### src/rtl/hex_display_pkg.sv
// Shared definitions for the hex display scanner: segment lookup table and scan states.
package hex_display_pkg;

    typedef enum logic {
        BLANK = 1'b0,
        DRIVE = 1'b1
    } scan_state_e;

    // Segment patterns {a,b,c,d,e,f,g} for hex digits 0..F, bit6 = a.
    localparam logic [6:0] SEG7_HEX [0:15] = '{
        7'h7E, 7'h30, 7'h6D, 7'h79, 7'h33, 7'h5B, 7'h5F, 7'h70,
        7'h7F, 7'h7B, 7'h77, 7'h1F, 7'h4E, 7'h3D, 7'h4F, 7'h47
    };

endpackage

### src/rtl/hex7_decoder.sv
// Combinational hex nibble to active-high 7-segment pattern.
module hex7_decoder
    import hex_display_pkg::*;
(
    input  logic [3:0] nibble,
    output logic [6:0] seg
);

    assign seg = SEG7_HEX[nibble];

endmodule

### src/rtl/hex_display_scanner.sv
// Time-multiplexed hex 7-segment scanner with blanking gap and frame-synchronous data update.
// Define HEX_LZ_SUPPRESS_EN to blank leading zero digits (digit 0 always shown).
module hex_display_scanner
    import hex_display_pkg::*;
#(
    parameter int NUM_DIGITS   = 4,
    parameter int SCAN_DIV     = 50000,
    parameter int BLANK_CYCLES = 16
) (
    input  logic                    clk,
    input  logic                    rst_n,
    input  logic [4*NUM_DIGITS-1:0] value,
    input  logic                    load,
    input  logic [NUM_DIGITS-1:0]   blank_mask,
    input  logic [NUM_DIGITS-1:0]   dp_mask,
    output logic [6:0]              seg,
    output logic                    dp,
    output logic [NUM_DIGITS-1:0]   digit_sel,
    output logic                    frame_start
);

    localparam int VW      = 4*NUM_DIGITS;
    localparam int CNT_MAX = (SCAN_DIV > BLANK_CYCLES) ? ((SCAN_DIV > 2) ? SCAN_DIV : 2)
                                                       : ((BLANK_CYCLES > 2) ? BLANK_CYCLES : 2);
    localparam int CW      = $clog2(CNT_MAX);
    localparam int IW      = (NUM_DIGITS > 1) ? $clog2(NUM_DIGITS) : 1;

    localparam logic [CW-1:0] SCAN_LAST  = CW'(SCAN_DIV-1);
    localparam logic [CW-1:0] BLANK_LAST = CW'((BLANK_CYCLES > 0) ? BLANK_CYCLES-1 : 0);
    localparam logic [IW-1:0] IDX_LAST   = IW'(NUM_DIGITS-1);

    scan_state_e   state, state_nxt;
    logic          run;
    logic [CW-1:0] cnt, cnt_nxt;
    logic [IW-1:0] idx, idx_nxt;
    logic [VW-1:0] pending, active, active_nxt;
    logic          boundary;

    logic [NUM_DIGITS-1:0][3:0] nib;
    logic [NUM_DIGITS-1:0][6:0] dec;
    logic [NUM_DIGITS-1:0]      lz;

    logic [6:0]            seg_nxt;
    logic                  dp_nxt;
    logic [NUM_DIGITS-1:0] digit_sel_nxt;

    always_comb begin
        state_nxt = state;
        cnt_nxt   = cnt + 1'b1;
        idx_nxt   = idx;
        case (state)
            BLANK: if (BLANK_CYCLES == 0 || cnt == BLANK_LAST) begin
                state_nxt = DRIVE;
                cnt_nxt   = '0;
            end
            DRIVE: if (cnt == SCAN_LAST) begin
                state_nxt = BLANK;
                cnt_nxt   = '0;
                idx_nxt   = (idx == IDX_LAST) ? '0 : idx + 1'b1;
            end
            default: begin
                state_nxt = BLANK;
                cnt_nxt   = '0;
            end
        endcase
    end

    // A same-edge load bypasses pending so the new word lands in this frame.
    assign boundary   = run && (state == BLANK) && (state_nxt == DRIVE) && (idx == '0);
    assign active_nxt = boundary ? (load ? value : pending) : active;
    assign nib        = active_nxt;

    for (genvar g = 0; g < NUM_DIGITS; g++) begin : g_digit
        hex7_decoder u_dec (
            .nibble (nib[g]),
            .seg    (dec[g])
        );
`ifdef HEX_LZ_SUPPRESS_EN
        if (g == 0) begin : g_lz0
            assign lz[g] = 1'b0;
        end else begin : g_lzn
            assign lz[g] = (active_nxt[VW-1:4*g] == '0);
        end
`else
        assign lz[g] = 1'b0;
`endif
    end

    always_comb begin
        digit_sel_nxt = '0;
        seg_nxt       = '0;
        dp_nxt        = 1'b0;
        if (state_nxt == DRIVE) begin
            digit_sel_nxt = NUM_DIGITS'(1) << idx_nxt;
            dp_nxt        = dp_mask[idx_nxt];
            if (!blank_mask[idx_nxt] && !lz[idx_nxt])
                seg_nxt = dec[idx_nxt];
        end
    end

    // run holds the scan off for one edge so release is clean relative to clk.
    always_ff @(posedge clk or negedge rst_n) begin
        if (!rst_n) begin
            run         <= 1'b0;
            state       <= BLANK;
            cnt         <= '0;
            idx         <= '0;
            pending     <= '0;
            active      <= '0;
            seg         <= '0;
            dp          <= 1'b0;
            digit_sel   <= '0;
            frame_start <= 1'b0;
        end else begin
            run <= 1'b1;
            if (load)
                pending <= value;
            if (run) begin
                state       <= state_nxt;
                cnt         <= cnt_nxt;
                idx         <= idx_nxt;
                active      <= active_nxt;
                seg         <= seg_nxt;
                dp          <= dp_nxt;
                digit_sel   <= digit_sel_nxt;
                frame_start <= boundary;
            end
        end
    end

endmodule
### config.mk
export PLATFORM = ihp-sg13g2
export DESIGN_NAME = hex_display_scanner
export DESIGN_NICKNAME = d
export VERILOG_FILES = /design/src/rtl/hex_display_pkg.sv /design/src/rtl/hex7_decoder.sv /design/src/rtl/hex_display_scanner.sv
export SDC_FILE = /design/constraint.sdc
export NUM_CORES = 1
export LEC_CHECK = 0
export BUFFER_PORTS_ARGS = -buffer_cell sg13g2_buf_4
export CAP_MARGIN = 20
export CORE_MARGIN = 24
export CORE_UTILIZATION = 50
export CTS_BUF_LIST = sg13g2_buf_8
export DETAILED_ROUTE_END_ITERATION = 16
export GPL_ROUTABILITY_DRIVEN = 0
export PLACE_DENSITY = 0.7
export SYNTH_ARGS = -nofsm -noshare
export SYNTH_HDL_FRONTEND = slang
export SYNTH_HIERARCHICAL = 1
export SYNTH_SLANG_ARGS = --single-unit
### constraint.sdc
create_clock -name clk -period 4.2 [get_ports clk]
set_input_delay 0.63 -clock clk [delete_from_list [all_inputs] [get_ports clk]]
set_output_delay 0.63 -clock clk [all_outputs]
set_load 0.05 [all_outputs]
==> out/summary.txt, run 1 <==
RSZ-0062 raised after global routing: false
Hold Fails Final Rpt: 0
PwrDens: 295 mW/mm2
root buffer cell: buf_8
Arr. time, crit path: 2860 ps
Worst Hold Depth: 2
post-synth net total: 454
layout cell share with drive strength beyond 1: 13.0%
Post-CTS Hold Fix Bufs: 0
Finished Layout Cells: 509
first-pass GRT wire length: 20600 um
setup violators final: 0
max-slew violations: 0
Port Buf Inserts: 39
Post-Synthesis Cells: 427
tap cells: 0
TritonCTS buffer count: 17
Setup CP Type: flip-flop to flip-flop
Clock Sinks: 65
DIE AREA: 0.0290 mm2
largest net degree at the start of global routing: 17
failing checks: fanout limit
ANT nets after route: 0
Final Cycle Share: 65.3%
status: complete, but fails checks
library cells used by synthesis: 36
Initial Util: 52.3%
die width: 170 um
Worst slew margin: 89.3%
fmax: 364 MHz
Worst setup EP type: flip-flop
static leakage: 425 nW
DR vias: 3227
setup bufs post-CTS: 0
Core ar.: 0.0143 mm2
antenna violations before repair: 0
sequential area share after synthesis: 42.5%
post-CTS resize count: 0
number of synthesized register bits: 65
Max IR drop VDD: 4.45 mV
DRC viols: 0
max-fanout violation count: 1
Syn Std Cell Area: 0.00750 mm2
synth warn: 7
Worst-Margin Slew: 269 ps
Max Cap Viol: 0
CTS tree: done
RR Endpoint: seg[5]
WL/cell: 24.9 um
gr ovfl total: 0
CTS H-tree lvls: 4
setup_tns: 0 ps
Synth-to-Final Area Change: 11.5%
vias in the first global route: 3368
clock skew: 6.43 ps
required time worst endpoint: 4320 ps
Worst-path clk slew: 30 ps
worst reg-to-reg setup slack: 1460 ps
DPL Wire Length: 9820 um
synthesized area per cell: 17.6 um2
CTS max path bufs: 2
hold endpoint: digit_sel[2]
routed wl Metal4: 463 um
Rows: 31
DR iter-0 viols: 186
Synth area leader: dfrbpq_1
Synth top area share: 42.5%
GRT Util Overall: 6.22%
TritonRoute pass-1 iters: 5
DP Cell Count: 477
worst hold path type: flip-flop to flip-flop
Startpoint Class: flip-flop
io pins: 40
Synth area leaders: dfrbpq_1 (42%), mux2_1 (15%), o21ai_1 (3.8%)
Min Clock Period, post-route: 2740 ps
WL final: 12700 um
Hold Startpoint: digit_sel[2]
worst r2r path cells: 15
Max FO, Critical Path: 8
DIE HEIGHT: 170 um
Clock Latency Late Sink: 230 ps
nets: 523
# diodes: 0
R2R Path Start: cnt[13]
wire length on Metal3: 5630 um
DRT Metal2 WL: 6530 um
vias per cell: 6.34
## routing by layer
| layer | up-vias | share of wire, % | GRT usage (%) |
|---|---|---|---|
| Metal2 | 1454 | 52 | 15.5 |
| Metal4 | 3 | 3.7 | 0.0468 |
| Metal3 | 73 | 45 | 9.95 |
| Metal5 | - | 0.17 | 0 |
| Metal1 | 1697 | - | - |
## report_power, final
group / switching [mW] / internal (mW) / total (mW)
registers: 0.0526 / 1.03 / 1.08
clock network: 0.191 / 0.305 / 0.496
logic: 0.471 / 0.417 / 0.887
total: 0.714 / 1.75 / 2.47
## kinds of logic (layout without fill, tap and decap cells)
kind of cell              count (synthesis)  in the layout  synth area share (%)
DFF                                      65             65                  42.5
and+or+nand+nor                         150            150                  18.0
xor gates and xnor gates                 24             24                  4.65
AOI/OAI and AO/OA                        75             75                  10.3
muxes                                    68             68                  17.0
buffers and inverters                    44            126                  7.41
other                                     1              1                0.0968
## critical path, stage by stage, from the launching register on
cell	delay (ps)
dfrbpq_1	210
nor4_2	140
and4_1	240
and2_1	140
nand3_1	190
buf_1	210
buf_1	190
buf_1	190
mux2_1	190
buf_1	160
nand2b_1	130
o21ai_1	70
a22oi_1	120
mux4_1	210
mux2_1	120
a21o_1	110
## state kept, by name (all words and copies together), names as in the netlist
name,cells
active,16
cnt,16
digit_sel,4
dp,1
frame_start,1
idx,2
pending,16
run,1
seg,7
state,1
## layout make-up
type                    count  area (um2)
clock buffers              17         401
flip-flops and latches     65        3180
clock inverters            15        81.6
tie cells                   1        7.26
repair buffers             79         856
inverters                  15        81.6
fillers                   765        5980
multi-input cells         317        3750
## placed cells by master, fill, tap and decap left out, types with 16 or more instances in the layout
cell and count:
dfrbpq_1 65, nand3_1 18, inv_1 30, buf_8 17
o21ai_1 31, mux2_1 64, buf_1 40, buf_4 39
nor2_1 30, a21oi_1 17, nor3_1 16, nand2_1 24
nand2b_1 18, and2_1 16
## through the flow
step / instance area, um2 / setup slack, ps / total power, mW / util [%] / hold WS [ps]
3_5_place_dp: 7880 / 1470 / 1.97 / 54.9 / 279
5_1_grt: 8360 / 1220 / 2.62 / 58.3 / 296
3_3_place_gp: 7880 / 1600 / 1.95 / 54.9 / 275
2_1_floorplan: 7500 / 1920 / 1.88 / - / 259
6_report: 8360 / 1460 / 2.47 / 58.3 / 290
4_1_cts: 8360 / 1450 / 2.48 / 58.3 / 290
## synth_stat cells, drive strengths merged
cell type	n
nor2b	10
mux4	2
tiehi	1
xor2	12
nand4	2
a21oi	18
and2	16
nand3	18
o21ai	31
dfrbpq	65
and4	4
a22oi	12
or3	2
mux2	66
a221oi	9
nor2	30
a21o	5
or2	1
nand2	24
buf	29
and3	4
nor3	16
nor4	2
xnor2	12
nand2b	21
inv	15
## how the worst max path moves through the flow
stage	startpoint	endpoint	slack [ps]
6_report	cnt[13]	seg[5]	1460
2_1_floorplan	load	seg[5]	1920
3_5_place_dp	cnt[13]	seg[5]	1470
4_1_cts	cnt[13]	seg[5]	1450
5_1_grt	run	seg[5]	1220
3_3_place_gp	cnt[12]	seg[5]	1600
(Power assumes the default switching activity.)
==> run 2, diff against run 1 <==
ABC_AREA = 1   (was default)
PLACE_DENSITY = 0.73   (was 0.7)
clock period = 2.4 ns   (was 4.2 ns; I/O delays follow)
==> run 2 against run 1 <==
  * The flow still finishes with violations (fanout limit)
  * Critical endpoint is now seg[3]
  * Sequential power grew 68%
  * Clock power grew 74%
  * Maximum frequency grew 26%
  * Largest power group unchanged
==> out/summary.txt, run 2 <==
setup violators final: 0 (unchanged)
Max FO, Critical Path: 8 (unchanged)
failing checks: fanout limit (unchanged)
TritonRoute pass-1 iters: 4 (was 5)
most frequent cells after synthesis: nand2_1 (120), inv_1 (77), dfrbpq_1 (65) (was dfrbpq_1 (65), mux2_1 (64), o21ai_1 (31))
top layer in use: Metal4 (was Metal5)
Worst-Margin Slew: 429 ps (was 269 ps)
DPL Wire Length: 10300 um (was 9820 um)
biggest regs: active (16), cnt (16), pending (16) (unchanged)
Switching Power: 1.16 mW (was 0.714 mW)
Clock Sinks: 65 (unchanged)
filler cell count: 791 (was 765)
Post-synth top flop: dfrbpq_1 (unchanged)
post-route design area: 0.00858 mm2 (was 0.00836 mm2)
Max IR drop VDD: 9.15 mV (was 4.45 mV)
Post-CTS Hold Fix Bufs: 0 (unchanged)
root buffer cell: buf_8 (unchanged)
Rows: 31 (unchanged)
layout cell share with drive strength beyond 1: 17.3% (was 13.0%)
PwrDens: 452 mW/mm2 (was 295 mW/mm2)
worst hold path type: flip-flop to flip-flop (unchanged)
status: complete, but fails checks (unchanged)
PnR worst setup slack: 222 ps (was 1460 ps)
slowest cell delay on critical path: 220 ps (was 240 ps)
Max Cap Viol: 0 (unchanged)
Startpoint Class: flip-flop (unchanged)
Worst-path clk slew: 30 ps (about the same)
Synth top area share: 44.0% (was 42.5%)
Min Clock Period, post-route: 2180 ps (was 2740 ps)
Synth area leaders: dfrbpq_1 (44%), nand2_1 (12%), o21ai_1 (7.1%) (was dfrbpq_1 (42%), mux2_1 (15%), o21ai_1 (3.8%))
TritonCTS buffer count: 17 (unchanged)
CTS tree: done (unchanged)
wire length on Metal3: 6120 um (was 5630 um)
WL/cell: 19.6 um (was 24.9 um)
CP most frequent cell: nand2_1 (was buf_1)
commonest non-fill, non-tap cell in the layout: nand2_1 (was dfrbpq_1)
Worst slew margin: 82.9% (was 89.3%)
Cell Area, Placed: 0.00804 mm2 (was 0.00788 mm2)
DIE HEIGHT: 168 um (was 170 um)
most frequent cells in the layout: nand2_1 (120), inv_1 (92), dfrbpq_1 (65) (was dfrbpq_1 (65), mux2_1 (64), buf_1 (40))
max-fanout violation count: 1 (unchanged)
post-synth net total: 585 (was 454)
Arr. time, crit path: 2290 ps (was 2860 ps)
Synth-to-Final Area Change: 18.5% (was 11.5%)
DP Cell Count: 629 (was 477)
vias in the first global route: 3808 (was 3368)
routed wl Metal4: 264 um (was 463 um)
CP cell instances: nand2_1, nor2_1, nand2_1, nor2_2, nand2_1, inv_1, nand4_1, buf_4, buf_2, buf_1, buf_1, o21ai_1, inv_1, nand2_1, nor2_1, nor2_1, nand3_1, nand3_1, nand2_1, nand2_1 (was nor4_2, and4_1, and2_1, nand3_1, buf_1, buf_1, buf_1, mux2_1, buf_1, nand2b_1, o21ai_1, a22oi_1, mux4_1, mux2_1, a21o_1)
Worst setup EP type: flip-flop (unchanged)
Hold Fails Final Rpt: 0 (unchanged)
max-slew violations: 0 (unchanged)
vias per cell: 5.69 (was 6.34)
ANT nets after route: 0 (unchanged)
die width: 168 um (was 170 um)
CP max-delay cell: dfrbpq_1 (was and4_1)
dpl ws: 126 ps (was 1470 ps)
io pins: 40 (unchanged)
clock share of power: 22.3% (was 20.1%)
nets: 679 (was 523)
fmax: 459 MHz (was 364 MHz)
Post-Synthesis Cells: 558 (was 427)
clock skew: 2.60 ps (was 6.43 ps)
sequential area share after synthesis: 44.0% (was 42.5%)
first-pass GRT wire length: 21400 um (was 20600 um)
setup_tns: 0 ps (unchanged)
number of synthesized register bits: 65 (unchanged)
static leakage: 391 nW (was 425 nW)
synthesized area per cell: 13.0 um2 (was 17.6 um2)
gr ovfl total: 0 (unchanged)
DIE AREA: 0.0283 mm2 (was 0.0290 mm2)
Overall Power: 3.88 mW (was 2.47 mW)
antenna violations before repair: 0 (unchanged)
Power Internal: 2.71 mW (was 1.75 mW)
combinational share of power: 31.1% (was 36.0%)
Finished Layout Cells: 665 (was 509)
CTS H-tree lvls: 4 (unchanged)
library cells used by synthesis: 31 (was 36)
WL final: 13000 um (was 12700 um)
Setup CP Type: flip-flop to flip-flop (unchanged)
DR iter-0 viols: 167 (was 186)
part of the power in registers: 46.6% (was 43.9%)
largest net degree at the start of global routing: 17 (unchanged)
DRC viols: 0 (unchanged)
worst reg-to-reg setup slack: 220 ps (was 1460 ps)
CTS max path bufs: 2 (unchanged)
DRT Metal2 WL: 6620 um (was 6530 um)
Final Cycle Share: 90.8% (was 65.3%)
Initial Util: 51.5% (was 52.3%)
required time worst endpoint: 2510 ps (was 4320 ps)
GRT Util Overall: 6.38% (was 6.22%)
synth warn: 7 (unchanged)
tap cells: 0 (unchanged)
DR vias: 3786 (was 3227)
RSZ-0062 raised after global routing: false (unchanged)
Port Buf Inserts: 39 (unchanged)
Syn Std Cell Area: 0.00724 mm2 (was 0.00750 mm2)
# diodes: 0 (unchanged)
Synth area leader: dfrbpq_1 (unchanged)
Clock Latency Late Sink: 220 ps (was 230 ps)
Core ar.: 0.0141 mm2 (was 0.0143 mm2)
top-count cell post-synth: nand2_1 (was dfrbpq_1)
sw frac: 30.0% (was 29.0%)
-- run 2: layout make-up --
type	count	area [um2]	share of cell area (%)
Timing Repair Buffer	89	965	11.3
Clock buffer	17	401	4.68
Clock inverter	15	81.6	0.952
Multi-Input combinational cell	391	3410	39.7
Tie cell	1	7.26	0.0846
Sequential cell	65	3180	37.1
Inverter	87	532	6.20
-- run 2: logic make-up (layout without fill, tap and decap cells) --
group                  after synthesis  after routing  share of synthesized area, %
buffers and inverters              101            208                          8.87
AO/OA/AOI/OAI                       92             92                          11.7
flip-flops                          65             65                          44.0
other                                1              1                         0.100
XOR/XNOR                             8              8                          1.60
AND/OR/NAND/NOR                    291            291                          33.7
-- run 2: worst max-delay path: cells and delay by family, from the launching register on --
kind / cells / cell delay, ps
simple gates: 13 / 1020
flops: 1 / 220
buf+inv: 6 / 650
compound gates: 1 / 190
-- run 2: worst paths after layout --
| kind | start | endpoint | cells past startpoint |
|---|---|---|---|
| max reg2reg | cnt[0] | seg[3] | 20 |
| max in group asynchronous | rst_n | state | 4 |
| min reg2reg | digit_sel[3] | digit_sel[3] | 2 |
| min in group asynchronous | rst_n | active[5] | 2 |
| min | digit_sel[3] | digit_sel[3] | 2 |
| max | cnt[0] | seg[3] | 20 |
-- run 2: what timing repair did --
item,CTS,global route
endpoints found under the setup margin,0,7
setup buffers,0,4
resized for setup,0,9
-- run 2: power by group through the flow --
| stage | combinational, mW | clock [mW] | sequential [mW] |
|---|---|---|---|
| floorplan | 0.806 | 0 | 1.87 |
| global placement | 1.15 | 0 | 1.82 |
| detailed placement | 1.17 | 0 | 1.82 |
| CTS | 1.18 | 0.882 | 1.81 |
| global route | 1.35 | 0.934 | 1.82 |
| finish | 1.20 | 0.864 | 1.81 |
-- run 2: layer usage --
| metal | up-vias | global-route usage [%] |
|---|---|---|
| Metal1 | 2035 | - |
| Metal2 | 1703 | 15.4 |
| Metal3 | 48 | 10.6 |
| Metal4 | 0 | 0.0474 |
| Metal5 | - | 0 |
-- run 2: through the flow --
stage	hold WS (ps)	util, %
finish	291	61.0
global route	307	61.0
global placement	282	57.2
floorplan	271	-
detailed placement	286	57.2
CTS	295	60.6
==> run 3, diff against run 2 <==
PLACE_DENSITY = 0.76   (was 0.73)
==> run 3 against run 2 <==
  * The run still ends with fanout limit unresolved
  * Critical path depth grew 3
  * Total power grew 0.62%
  * Design area grew 0.72%
  * Register-to-register slack gained 90 ps
  * Non-clock buffer count grew 6
  * Clock power grew 0.7%
  * Routed wire length shrank 0.91%
  * Via count shrank 0.92%
  * Final cell count grew 0.90%
  * Worst setup slack gained 94 ps
  * Combinational power is essentially flat
  * Highest routed layer unchanged
==> out/summary.txt, run 3 (synthesis gave the netlist of run 2 again) <==
status: complete, but fails checks (unchanged)
failing checks: fanout limit (unchanged)
R2R Path Start: cnt[0] (unchanged)
GRT Util Overall: 6.51% (was 6.38%)
PwrDens: 451 mW/mm2 (was 452 mW/mm2)
Synth-to-Final Area Change: 19.3% (was 18.5%)
io pins: 40 (unchanged)
TritonCTS buffer count: 17 (unchanged)
Min Clock Period, post-route: 2080 ps (was 2180 ps)
DR iter-0 viols: 183 (was 167)
required time worst endpoint: 2510 ps (about the same)
GR peak layer: Metal2 (unchanged)
biggest regs: active (16), cnt (16), pending (16) (unchanged)
vias per cell: 5.59 (was 5.69)
hold endpoint: frame_start (was digit_sel[3])
DPL Wire Length: 10100 um (was 10300 um)
Initial Util: 51.5% (unchanged)
Max FO, Critical Path: 7 (was 8)
root buffer cell: buf_8 (unchanged)
Final Cycle Share: 86.8% (was 90.8%)
Finished Layout Cells: 671 (was 665)
setup violators final: 0 (unchanged)
DIE HEIGHT: 168 um (unchanged)
Worst-path clk slew: 30 ps (about the same)
routed wl Metal4: 351 um (was 264 um)
RSZ-0062 raised after global routing: false (unchanged)
Metal3 usage in global routing: 10.8% (was 10.6%)
TritonRoute pass-1 iters: 4 (unchanged)
tap cells: 0 (unchanged)
Core ar.: 0.0141 mm2 (unchanged)
Clock Latency Late Sink: 230 ps (was 220 ps)
setup_tns: 0 ps (unchanged)
Metal2 Usage GRT: 15.7% (was 15.4%)
wire length on Metal3: 6040 um (was 6120 um)
CTS H-tree lvls: 4 (unchanged)
worst reg-to-reg setup slack: 320 ps (was 220 ps)
Rows: 31 (unchanged)
largest net degree at the start of global routing: 17 (unchanged)
layout cell share with drive strength beyond 1: 17.7% (was 17.3%)
WL/cell: 19.2 um (was 19.6 um)
worst hold path type: flip-flop to flip-flop (unchanged)
Startpoint Class: flip-flop (unchanged)
Hold Startpoint: frame_start (was digit_sel[3])
Worst-Margin Slew: 323 ps (was 429 ps)
Max IR drop VDD: 15.3 mV (was 9.15 mV)
die width: 168 um (unchanged)
nets: 685 (was 679)
ANT nets after route: 0 (unchanged)
DR vias: 3751 (was 3786)
WL final: 12900 um (was 13000 um)
Post-CTS Hold Fix Bufs: 0 (unchanged)
antenna violations before repair: 0 (unchanged)
max-fanout violation count: 1 (unchanged)
gr ovfl total: 0 (unchanged)
DRT Metal2 WL: 6490 um (was 6620 um)
Max Cap Viol: 0 (unchanged)
CTS max path bufs: 2 (unchanged)
Metal4 usage: 0% (was 0.0474%)
static leakage: 391 nW (about the same)
most frequent cells in the layout: nand2_1 (119), inv_1 (92), dfrbpq_1 (65) (was nand2_1 (120), inv_1 (92), dfrbpq_1 (65))
max-slew violations: 0 (unchanged)
Arr. time, crit path: 2190 ps (was 2290 ps)
first-pass GRT wire length: 21700 um (was 21400 um)
Worst slew margin: 87.1% (was 82.9%)
commonest non-fill, non-tap cell in the layout: nand2_1 (unchanged)
Worst setup EP type: flip-flop (unchanged)
# diodes: 0 (unchanged)
Worst Hold Depth: 2 (unchanged)
Port Buf Inserts: 39 (unchanged)
Hold Fails Final Rpt: 0 (unchanged)
Overall Power: 3.90 mW (was 3.88 mW)
worst r2r path cells: 23 (was 20)
clock skew: 5.75 ps (was 2.60 ps)
CTS tree: done (unchanged)
vias in the first global route: 3831 (was 3808)
RR Endpoint: seg[5] (was seg[3])
DRC viols: 0 (unchanged)
Clock Sinks: 65 (unchanged)
DIE AREA: 0.0283 mm2 (unchanged)
fmax: 480 MHz (was 459 MHz)
Setup CP Type: flip-flop to flip-flop (unchanged)
DP Cell Count: 630 (was 629)
-- run 3: changes by cell type in the layout (fill, tap and decap cells not counted), sizes merged --
cell,delta
buf,+6
-- run 3: worst max-delay path by stage --
stage	slack, ps	start	to
global route	20	cnt[0]	seg[6]
floorplan	250	cnt[0]	seg[5]
global placement	220	cnt[0]	seg[1]
CTS	130	cnt[0]	seg[5]
detailed placement	140	cnt[0]	seg[5]
finish	320	cnt[0]	seg[5]
-- run 3: cell type report --
class | count | area (um2)
Clock inverter | 15 | 81.6
Clock buffer | 17 | 401
Multi-Input combinational cell | 391 | 3410
Tie cell | 1 | 7.26
Inverter | 87 | 532
Timing Repair Buffer | 95 | 1020
Sequential cell | 65 | 3180
Fill cell | 769 | 5420
-- run 3: metrics by stage --
stage	utilization [%]	hold WS [ps]	setup slack, ps	cell area [um2]
floorplan	-	271	250	7240
global placement	57.2	282	215	8040
detailed placement	57.2	285	143	8040
CTS	60.6	295	127	8520
global route	61.4	311	20.8	8640
finish	61.4	289	316	8640
-- run 3: timing repair --
action,CTS,global route
endpoints found under the setup margin,0,7
setup buffers,0,9
resized for setup,0,13
-- run 3: power breakdown --
group	switching [mW]	total (mW)	internal, mW
sequential	0.0752	1.81	1.73
combinational	0.756	1.22	0.468
clock	0.337	0.870	0.533
total	1.17	3.90	2.73
-- run 3: per-layer routing --
metal   part of all wire [%]  up-vias
Metal1                     -     2050
Metal4                   2.7        0
Metal3                    47       76
Metal2                    50     1625
Metal5                     0        -
-- run 3: critical path, stage by stage (launching register included) --
cell,delay [ps]
dfrbpq_1,230
nand2_1,70
nor2_1,60
nand2_1,90
nor2_2,110
nand2_2,90
inv_1,40
nand4_1,80
buf_2,130
buf_1,130
o21ai_1,120
buf_2,160
inv_8,40
nor2_2,60
a21oi_1,70
inv_1,50
nor2_1,40
nor2b_1,60
inv_1,40
nor3_1,100
nor2_1,80
nand3_1,50
nand2_1,60
nand2_1,30
